`src/rtl/hamming_pkg.sv`:
```
// Shared Hamming(7,4) definitions: widths, parity positions, TX state and the encoder,
// so the serial transmitter and the detector agree on one codeword layout.
package hamming_pkg;
  localparam int CW_W      = 7;
  localparam int DATA_W    = 4;
  localparam int BIT_CNT_W = 3;
  localparam int P1_IDX    = 0;
  localparam int P2_IDX    = 1;
  localparam int P4_IDX    = 3;

  typedef enum logic [1:0] {ST_IDLE, ST_SEND, ST_GAP} tx_state_e;

  typedef struct packed {
    logic [DATA_W-1:0] data;
    logic              inject;
    logic [2:0]        error_bit;
  } tx_req_t;

  // cw[i] is Hamming position i+1: {d3,d2,d1,p4,d0,p2,p1}
  function automatic logic [CW_W-1:0] hamming74_enc(input logic [DATA_W-1:0] d,
                                                    input logic              odd);
    logic [CW_W-1:0] cw;
    cw         = {d[3], d[2], d[1], 1'b0, d[0], 1'b0, 1'b0};
    cw[P1_IDX] = d[0] ^ d[1] ^ d[3] ^ odd;
    cw[P2_IDX] = d[0] ^ d[2] ^ d[3] ^ odd;
    cw[P4_IDX] = d[1] ^ d[2] ^ d[3] ^ odd;
    return cw;
  endfunction
endpackage

```
`src/rtl/hamming74_encode.sv`:
```
// Combinational Hamming(7,4) encoder wrapping the shared package function.
module hamming74_encode
  import hamming_pkg::*;
#(
  parameter bit PARITY_ODD = 1'b0
) (
  input  logic [DATA_W-1:0] data_word,
  output logic [CW_W-1:0]   cw
);
  assign cw = hamming74_enc(data_word, PARITY_ODD);
endmodule

```
`src/rtl/hamming_serial_tx.sv`:
```
// Serial Hamming(7,4) transmitter: accept a nibble, encode, optionally flip one bit,
// shift the codeword out LSB-first under a dataOutgoing strobe, then hold an idle gap.
module hamming_serial_tx
  import hamming_pkg::*;
#(
  parameter int GAP_CYCLES = 5,
  parameter bit PARITY_ODD = 1'b0
) (
  input  logic              clock,
  input  logic              resetN,
  input  logic              dataValid,
  input  logic [DATA_W-1:0] dataWord,
  input  logic              injectError,
  input  logic [2:0]        errorBit,
  output logic              dataReady,
  output logic              dataOutgoing,
  output logic              dataOut,
  output logic [CW_W-1:0]   codeword,
  output logic              busy,
  output logic              done
);
  localparam int GAP_W = (GAP_CYCLES > 0) ? $clog2(GAP_CYCLES + 1) : 1;

  tx_req_t              req;
  logic [CW_W-1:0]      enc_cw, flip_mask, tx_cw;

  tx_state_e            state_q, state_d;
  logic [CW_W-2:0]      shift_q, shift_d;
  logic [BIT_CNT_W-1:0] bit_cnt_q, bit_cnt_d;
  logic [GAP_W-1:0]     gap_cnt_q, gap_cnt_d;
  logic [CW_W-1:0]      cw_q, cw_d;
  logic                 out_q, out_d;
  logic                 outgoing_q, outgoing_d;
  logic                 busy_q, busy_d;
  logic                 done_q, done_d;

  assign req = '{data: dataWord, inject: injectError, error_bit: errorBit};

  hamming74_encode #(.PARITY_ODD(PARITY_ODD)) u_enc (
    .data_word (req.data),
    .cw        (enc_cw)
  );

  // errorBit counts Hamming positions from 1; 0 means leave the frame clean
  always_comb begin
    flip_mask = '0;
    for (int i = 0; i < CW_W; i++)
      flip_mask[i] = req.inject && (req.error_bit == 3'(i + 1));
  end

  assign tx_cw     = enc_cw ^ flip_mask;
  assign dataReady = (state_q == ST_IDLE) & resetN;

  always_comb begin
    state_d    = state_q;
    shift_d    = shift_q;
    bit_cnt_d  = bit_cnt_q;
    gap_cnt_d  = gap_cnt_q;
    cw_d       = cw_q;
    out_d      = out_q;
    outgoing_d = outgoing_q;
    done_d     = 1'b0;
    case (state_q)
      ST_IDLE: begin
        if (dataValid && dataReady) begin
          cw_d       = tx_cw;
          shift_d    = tx_cw[CW_W-1:1];
          out_d      = tx_cw[0];
          outgoing_d = 1'b1;
          bit_cnt_d  = '0;
          state_d    = ST_SEND;
        end
      end
      ST_SEND: begin
        if (bit_cnt_q == BIT_CNT_W'(CW_W - 1)) begin
          out_d      = 1'b0;
          outgoing_d = 1'b0;
          done_d     = 1'b1;
          gap_cnt_d  = '0;
          state_d    = (GAP_CYCLES > 0) ? ST_GAP : ST_IDLE;
        end else begin
          out_d     = shift_q[0];
          shift_d   = shift_q >> 1;
          bit_cnt_d = bit_cnt_q + 3'd1;
        end
      end
      ST_GAP: begin
        if (32'(gap_cnt_q) == GAP_CYCLES - 1) begin
          gap_cnt_d = '0;
          state_d   = ST_IDLE;
        end else begin
          gap_cnt_d = gap_cnt_q + 1'b1;
        end
      end
      default: state_d = ST_IDLE;
    endcase
    busy_d = (state_d != ST_IDLE);
  end

  always_ff @(posedge clock) begin
    if (!resetN) begin
      state_q    <= ST_IDLE;
      shift_q    <= '0;
      bit_cnt_q  <= '0;
      gap_cnt_q  <= '0;
      cw_q       <= '0;
      out_q      <= 1'b0;
      outgoing_q <= 1'b0;
      busy_q     <= 1'b0;
      done_q     <= 1'b0;
    end else begin
      state_q    <= state_d;
      shift_q    <= shift_d;
      bit_cnt_q  <= bit_cnt_d;
      gap_cnt_q  <= gap_cnt_d;
      cw_q       <= cw_d;
      out_q      <= out_d;
      outgoing_q <= outgoing_d;
      busy_q     <= busy_d;
      done_q     <= done_d;
    end
  end

  assign dataOutgoing = outgoing_q;
  assign dataOut      = out_q;
  assign codeword     = cw_q;
  assign busy         = busy_q;
  assign done         = done_q;
endmodule

```
`config.mk`:
```
export PLATFORM = ihp-sg13g2
export DESIGN_NAME = hamming_serial_tx
export DESIGN_NICKNAME = d
export VERILOG_FILES = /design/src/rtl/hamming_pkg.sv /design/src/rtl/hamming74_encode.sv /design/src/rtl/hamming_serial_tx.sv
export SDC_FILE = /design/constraint.sdc
export NUM_CORES = 1
export LEC_CHECK = 0
export ABC_CLOCK_PERIOD_IN_PS = 1400
export BUFFER_PORTS_ARGS = -buffer_cell sg13g2_buf_2
export CELL_PAD_IN_SITES_DETAIL_PLACEMENT = 0
export CELL_PAD_IN_SITES_GLOBAL_PLACEMENT = 1
export CORE_ASPECT_RATIO = 1.1
export CORE_UTILIZATION = 40
export DETAILED_ROUTE_END_ITERATION = 16
export GPL_TIMING_DRIVEN = 0
export PLACE_DENSITY_LB_ADDON = 0.1
export RECOVER_POWER = 25
export SETUP_SLACK_MARGIN = 0.3
export SLEW_MARGIN = 40
export SYNTH_ARGS = -nofsm -noshare
export SYNTH_HDL_FRONTEND = slang
export SYNTH_HIERARCHICAL = 1
export SYNTH_SLANG_ARGS = --single-unit
```
`constraint.sdc`:
```
create_clock -name clock -period 1.4 [get_ports clock]
set_input_delay 0.28 -clock clock [delete_from_list [all_inputs] [get_ports clock]]
set_output_delay 0.28 -clock clock [all_outputs]
set_load 0.01 [all_outputs]
```
-- Yosys cells after proc, flatten, opt, wreduce, memory -nomap -nowiden
Cells that the tools add are included.
- add/subtract/negate cells: 2
- equal/unequal tests: 14
- muxes and demuxes: 20
- bitwise logic cells: 8
- reductions and logical operators: 18
- operators with widths (kind ; count):
    $eq 3x3->1 const B ; 6
    $mux 3 ; 4
    $mux 6 ; 2
    $pmux 3 s2 ; 2
    $pmux 6 s2 ; 1
    $logic_and 1x1->1 ; 8
    $reduce_and 2->1 ; 4
    $xor 7x7->7 ; 1
    $add 3x1->3 const B ; 2
    $eq 3x2->1 const B ; 2
    $mux 2 ; 3
    $pmux 2 s3 ; 1
    $reduce_and 3->1 ; 2
    $reduce_bool 2->1 ; 3
    $xor 1x1->1 ; 6
    $mux 1 ; 5
    $ne 2x2->1 const B ; 2
    $pmux 1 s2 ; 2
    $eq 3x1->1 const B ; 1
    $eq 2x1->1 const B ; 1
    $eq 2x2->1 const B ; 1
    $logic_not 2->1 ; 1
    $ne 2x1->1 const B ; 1
    $and 1x1->1 ; 1
- flip-flop bits (word level): 25
- input port bits: 11
- output and inout port bits: 12
- word-level logic and storage cells: 71

-- Depth between registers and ports, before layout
Gate-level depths: netlist of run 1.
- depth in word-level cells: 6
- gate-level depth with buffers: 6
- mapped depth without buffers: 6

-- Cells and area by module
Netlist of run 1, hierarchy kept.
- modules (own cells, without submodules) (module ; instances ; cells an instance ; area an instance (um^2) ; seq. area each (um^2)):
    hamming_serial_tx ; 1 ; 152 ; 2485.7 ; 1224.7
    hamming74_encode ; 1 ; 9 ; 101.6 ; 0.0

-- Least setup slack after synthesis of run 1
No wires, ideal clock.
- kind: input to register
- start point: in dataWord[1]
- end point: reg out_q, in the netlist dataOut
- setup time: 0.129 ns
- data arrival time: 0.858 ns
- data required time: 1.271 ns
- setup slack: 0.413 ns
- stages: 5
- path buffers: 0
- path through: xnor2_1 -> xnor2_1 -> nor4_1 -> nor4_2 -> nor3_1
- longest elaborated chain between the ends: 5
- RTL lines (element ; RTL line ; source):
    from (decl) ; hamming_serial_tx.sv:12 ; input logic [DATA_W-1:0] dataWord,
    $xor 1x1->1 (2 in series) ; hamming_pkg.sv:24 ; cw[P1_IDX] = d[0] ^ d[1] ^ d[3] ^ odd;
    named net enc_cw[0] ; hamming_serial_tx.sv:25 ; logic [CW_W-1:0] enc_cw, flip_mask, tx_cw;
    $xor 7x7->7 ; hamming_serial_tx.sv:51 ; assign tx_cw = enc_cw ^ flip_mask;
    $mux 1 ; hamming_serial_tx.sv:65 ; if (dataValid && dataReady) begin
    $pmux 1 s2 ; hamming_serial_tx.sv:63 ; case (state_q)
    to (signal assigned) ; hamming_serial_tx.sv:117 ; out_q <= out_d;
    to (decl) ; hamming_serial_tx.sv:32 ; logic out_q, out_d;
The timed path passes the listed nets, and every way through them passes these cells. The select of a mux whose other input is x is not followed.
A chain may end at the register's enable or synchronous reset.

-- Worst setup path after layout of run 1
- start point: in resetN
- end point: out dataReady
- longest elaborated chain between the ends: 1
- RTL lines (element ; RTL line ; source):
    from (decl) ; hamming_serial_tx.sv:10 ; input logic resetN,
    $and 1x1->1 ; hamming_serial_tx.sv:52 ; assign dataReady = (state_q == ST_IDLE) & resetN;
    to (decl) ; hamming_serial_tx.sv:15 ; output logic dataReady,
No other way between the ends.

==> impl_metrics.toml, run 1 <==
[worst_hold_path]
min-delay-path-class = "reg2reg"

[sta]
relSlewSlack_pct = 91.99
rsz0062_at_grt = "false"
setup_viol = 0
maxSlewViolCount = 0
fin_crit_ns = 1.077
drv_fanout = 0
tightest_slew_ns = 0.2008
fin_crit_sh_pct = 76.90
skew_ns = 0.006478
hold_viol = 0
final.setup.tns_ns = 0
max_freq_mhz = 928.8

[grt]
grt_max_degree = 9
grt_overflow = 0
antenna_found_initial = 0
grt_util_all_layers_pct = 5.641
grt_pass1_vias = 1272
grt_first_pass_wirelength_um = 8193

[detailed_routing]
drc = 0
routed_via_density = 5.655
drt_iter0_drc = 68
wl_metal4_um = 158
routedWlPerCell_um = 22.19
dr_total_vias = 1278
routed_wl_um = 5016
ant_nets = 0
wl_metal3_um = 1953
wl_metal2_um = 2904
drtPass1Iterations = 4

[die]
fp.dieH_um = 119.4
dieArea_um2 = 13330
core.rowCount = 21
core_um2 = 6058
initial_core_util_pct = 42.71
dieWidth_um = 111.7
io_pins = 23
nWellTaps = 0

[critical_path]
crit_fanout = 8
start_kind = "input port"
arrival_ns = 0.80
endpoint_kind = "output port"
crit_type = "in2out"
critical_path_required_ns = 1.12

[synthesis]
synth_top_flop_cell = "dfrbpq_1"
synth_top_area_cell = "dfrbpq_1"
synth_most_common_cell = "dfrbpq_1"
synth_commonest_cells = "dfrbpq_1, o21ai_1, a21oi_1"
syn_inst = 161
syn-cell-area_um2 = 2587
ys_seq_area_share_pct = 47.34
synth.area.top_cells = "dfrbpq_1, o21ai_1, a21oi_1"
ys_seq_elements = 25
yosysWarningCount = 4
post_synth.cell_area_avg_um2 = 16.07
yosys.cell_types.count = 32
yosysTopAreaCellShare_pct = 47.34

[final_layout]
nFillCells = 373
diodes = 0
seqCellArea_um2 = 1228
multiInputGateArea_um2 = 1241
drive_above_1_share_pct = 17.70
final_nets = 236
areaGrowthSynthToFinish_pct = 23.70
post-route-util_pct = 52.83

[clock_tree]
clock_latency_ns = 0.20
cts_tree = "built"
cts_buffer_depth = 2
numCtsBuffers = 5
clock-root-buffer = "buf_4"
cts_sinks = 25
htreeDepth = 2
cts_hold_buffers = 0
path_clk_slew_ns = 0.05

[outcome]
status = "finished, final reports clean"

[job]
cap_violations = 0

[place]
hpwl_um = 3932
gp_congestion = 0.4913
io_buffers = 22

[pwr]
ir_drop_mv = 2.194
p_leak_uw = 0.1885
p_per_area_nw_per_um2 = 474.8
==> kinds of logic after synthesis <==
group,share of synthesized area (%)
AOI/OAI and AO/OA,13.39
xor gates and xnor gates,5.049
buffers and inverters,4.418
DFF,47.34
other,0.2805
and+or+nand+nor,29.52
==> stage by stage <==
stage	setup slack (ns)	power (µW)	instance area (µm²)	hold slack, ns	instances
6_report	0.3234	1520	3201	0.3189	226
5_1_grt	0.3024	1588	3201	0.3393	226
4_1_cts	0.2704	1529	3137	0.3062	220
3_5_place_dp	-0.04187	1221	2997	0.2933	212
3_3_place_gp	0.2107	1212	2961	0.2838	207
2_1_floorplan	0.4127	1154	2762	0.2865	185
==> worst max-delay path, cell delays in order <==
cell and delay [ns]:
buf_8 0.06, buf_8 0.07, buf_8 0.08, buf_8 0.08
buf_8 0.08, and2_1 0.07, buf_2 0.08
==> registers in the layout, indices dropped and copies added, names as in the netlist <==
register,cells
gap_cnt_q,3
shift_q,6
bit_cnt_q,3
state_q,2
dataOutgoing,1
codeword,7
done,1
busy,1
dataOut,1
==> final cells by class <==
type / count / share of cell area (%)
Multi-Input combinational cell: 123 / 38.78
Sequential cell: 25 / 38.38
Timing Repair Buffer: 33 / 10.03
Tie cell: 25 / 5.669
Buffer: 9 / 3.855
Clock buffer: 5 / 2.268
Clock inverter: 3 / 0.5102
Inverter: 3 / 0.5102
==> power by group <==
part           internal (µW)  switching, µW
registers               1020           14.3
logic                   86.5            101
clock network            139            162
total                   1240            277
==> worst paths after layout <==
kind	to	slack [ns]	depth (start not counted)	startpoint
worst max register to register	codeword[6]	0.39	7	state_q[0]
worst max-delay path	dataReady	0.32	7	resetN
worst min-delay path	bit_cnt_q[2]	0.32	2	bit_cnt_q[2]
worst min register to register	bit_cnt_q[2]	0.32	2	bit_cnt_q[2]
==> repair_timing <==
item                                    in CTS  in global routing
setup buffers                                0                  6
pin swaps                                    0                  1
endpoints found under the setup margin       6                 12
gates resized for setup                      9                  5
gates cloned                                 0                  0
==> metal layers <==
metal	GRT usage, %	share of wire, %	vias to the layer above
Metal4	0	3.1	0
Metal3	7.795	39	28
Metal1	-	-	688
Metal2	15.79	58	562
Metal5	0	0	-
==> layout by cell type (no fill, tap or decap), drive strengths merged, types with 2 or more instances in the layout <==
cell type / count
or3: 4
buf: 47
xor2: 2
dfrbpq: 25
o21ai: 18
a221oi: 2
nor4: 2
xnor2: 7
nand2b: 7
tiehi: 25
or2: 7
nand3b: 6
and2: 5
inv: 6
nor3: 2
nor2: 8
nand4: 5
nor2b: 9
a21oi: 17
nand2: 8
nand3: 13
(Power assumes the default switching activity.)
==> run 2: changes to the inputs <==
--- a/config.mk
+++ b/config.mk
@@ -5,7 +5,8 @@
 export SDC_FILE = /design/constraint.sdc
 export NUM_CORES = 1
 export LEC_CHECK = 0
-export ABC_CLOCK_PERIOD_IN_PS = 1400
+export ABC_AREA = 1
+export ABC_CLOCK_PERIOD_IN_PS = 1050
 export BUFFER_PORTS_ARGS = -buffer_cell sg13g2_buf_2
 export CELL_PAD_IN_SITES_DETAIL_PLACEMENT = 0
 export CELL_PAD_IN_SITES_GLOBAL_PLACEMENT = 1
==> constraint.sdc (replaced) <==
create_clock -name clock -period 1.05 [get_ports clock]
set_input_delay 0.21 -clock clock [delete_from_list [all_inputs] [get_ports clock]]
set_output_delay 0.21 -clock clock [all_outputs]
set_load 0.01 [all_outputs]
==> run 2 against run 1 <==
  * The run now ends with setup timing unresolved
  * Non-clock buffer count up 24
  * Clock power up 35%
  * Largest power group unchanged
  * Area after synthesis up 0.35%
  * Total power up 37%
  * Clock skew about the same
  * Worst setup slack worse by 0.33 ns
  * Cell count up 23%
  * Largest cell class unchanged
  * Die area up 0.24%
  * Sequential cell count unchanged
  * Combinational power up 66%
==> impl_metrics.toml, run 2 <==
[outcome]
status = "complete, but fails checks"
violations = "setup timing"

[pwr]
seq_power_share_pct = 65.7
swShare_pct = 19.64
p_int_uw = 1674
p_switching_uw = 409.1
p_leak_uw = 0.1762
ir_drop_mv = 3.929
p_per_area_nw_per_um2 = 577.2
pwr-share-comb_pct = 14.9
clock_power_share_pct = 19.4

[sta]
rsz0062_at_grt = "true"
layout_setup_ws_ns = -0.009404
hold_viol = 0
fin_crit_ns = 1.059
maxSlewViolCount = 0
fin_crit_sh_pct = 100.9
tightest_slew_ns = 0.2143
skew_ns = 0.006293
setup_viol = 4
drv_fanout = 0
max_freq_mhz = 943.9
relSlewSlack_pct = 91.45

[place]
io_buffers = 22
dpl_cell_area_um2 = 3065
hpwl_um = 4043
gp_congestion = 0.4717

[final_layout]
post-route-util_pct = 59.57
diodes = 0
final_common_cell = "buf_1"
areaGrowthSynthToFinish_pct = 38.99
drive_above_1_share_pct = 28.78
final_cell_mix = "buf_1, nand2_1, buf_2, tiehi, dfrbpq_1"
fin_area_um2 = 3609
final_nets = 288
largest_reg_flops = 7

[synthesis]
synth_most_common_cell = "nand2_1"
yosysWarningCount = 4
synth_top_area_cell = "dfrbpq_1"
synth.area.top_cells = "dfrbpq_1, nand2_1, nor2_1"
ys_seq_area_share_pct = 47.17
synth_top_flop_cell = "dfrbpq_1"
syn-cell-area_um2 = 2596
yosys.cell_types.count = 23
post_synth.cell_area_avg_um2 = 13.88
syn_inst = 187
yosysTopAreaCellShare_pct = 47.17
ys_seq_elements = 25
synth_commonest_cells = "nand2_1, dfrbpq_1, nor2_1"

[clock_tree]
clock_latency_ns = 0.20
htreeDepth = 2
cts_hold_buffers = 0
clock-root-buffer = "buf_4"
path_clk_slew_ns = 0.04
cts_buffer_depth = 2
cts_tree = "built"
numCtsBuffers = 5
cts_sinks = 25

[critical_path]
cp_cell_sequence = "buf_1, buf_2, nor2_2, inv_4, buf_1, buf_8, nor2_2, nor2_2, nand2_2, a21oi_2"
critical_path_required_ns = 1.13
crit_path_max_incr_delay_ns = 0.20
arrival_ns = 1.14
crit_fanout = 4
endpoint_kind = "flop"
cp_num_cells = 10
worstSetupStartpoint = "state_q[1]"
crit_family = "buffers and inverters"
crit_type = "reg2reg"
reg2reg_from = "state_q[1]"
cpMaxStageDelayCell = "dfrbpq_2"
crit_buf_inv = 5
path_common_cell = "nor2_2"
start_kind = "flop"
r2r_cells = 10

[worst_hold_path]
worstHoldPathCells = 3
min-delay-path-class = "in2reg"
hold_start = "resetN"

[detailed_routing]
routed_via_density = 5.353
routed_wl_um = 5548
wl_metal2_um = 3314
dr_total_vias = 1488
routedWlPerCell_um = 19.96
ant_nets = 0
wl_metal4_um = 186
drc = 0
drt_iter0_drc = 107
drtPass1Iterations = 4
wl_metal3_um = 2046

[grt]
grt_max_degree = 9
grt_overflow = 0
grt_pass1_vias = 1406
grt_first_pass_wirelength_um = 8733
grt_util_all_layers_pct = 5.964
antenna_found_initial = 0

[die]
dieWidth_um = 111.8
nWellTaps = 0
core.rowCount = 21
dieArea_um2 = 13360
fp.dieH_um = 119.5
io_pins = 23
initial_core_util_pct = 42.86
core_um2 = 6058

[job]
cap_violations = 0
==> run 2: changes by cell type in the layout (fill, tap and decap cells not counted), sizes merged, moves of 5 or more <==
cell    change
nor2       +16
nand2b      -5
buf        +24
or2         -7
inv        +18
nand2      +32
==> run 2: per-stage QoR <==
stage	hold WS [ns]	setup TNS [ns]	power (µW)	worst slack [ns]	instances
floorplan	0.2717	0	1533	0.1564	211
global placement	0.2890	-0.8070	1613	-0.1097	233
detailed placement	0.2933	-2.477	1626	-0.3075	238
CTS	0.2486	0	2082	0.03263	272
global route	0.2433	-0.7083	2167	-0.07009	278
finish	0.2558	-0.01552	2083	-0.009404	278
==> run 2: final cells by class <==
class	count	area (µm²)
fill	329	2449
timing repair buffer	59	595.1
sequential	25	1228
clock buffer	5	72.58
buffer	7	67.13
clock inverter	3	16.33
tie	25	181.4
inverter	21	157.9
multi-input combinational	133	1290
==> run 2: worst paths after layout <==
kind | endpoint | slack, ns
setup / recovery | gap_cnt_q[2] | -0.009
hold reg to reg | shift_q[1] | 0.32
setup reg to reg | gap_cnt_q[2] | -0.009
hold / removal | busy | 0.26
==> run 2: cells by family after synthesis <==
group	count (synthesis)	share of synthesized area, %
buffers and inverters	28	7.058
DFF	25	47.17
and+or+nand+nor	96	31.10
AOI/OAI and AO/OA	32	11.60
xor gates and xnor gates	5	2.795
other	1	0.2795
==> run 2: worst register-to-register path: cells and delay by family (launching register included) <==
| kind | cells | stage delay (ns) |
|---|---|---|
| and+or+nand+nor | 4 | 0.31 |
| AOI/OAI and AO/OA | 1 | 0.06 |
| DFF | 1 | 0.20 |
| buffers and inverters | 5 | 0.37 |
==> run 2: power by group through the flow <==
stage	registers, µW	logic [µW]	clock network (µW)
final	1370	311	405
after global routing	1370	343	456
after CTS	1370	298	417
after detailed placement	1380	241	0
after global placement	1380	230	0
after floorplan	1390	146	0
==> run 2: layer usage <==
layer	share of wire (%)	track usage, %
Metal3	37	7.711
Metal4	3.4	0
Metal2	60	17.41
Metal5	0	0
==> run 2: timing repair <==
| item | CTS | global route |
|---|---|---|
| pin swaps | 20 | 18 |
| setup endpoints to repair | 25 | 26 |
| gates resized for setup | 36 | 8 |
| gates cloned | 0 | 0 |
| setup buffers | 26 | 6 |
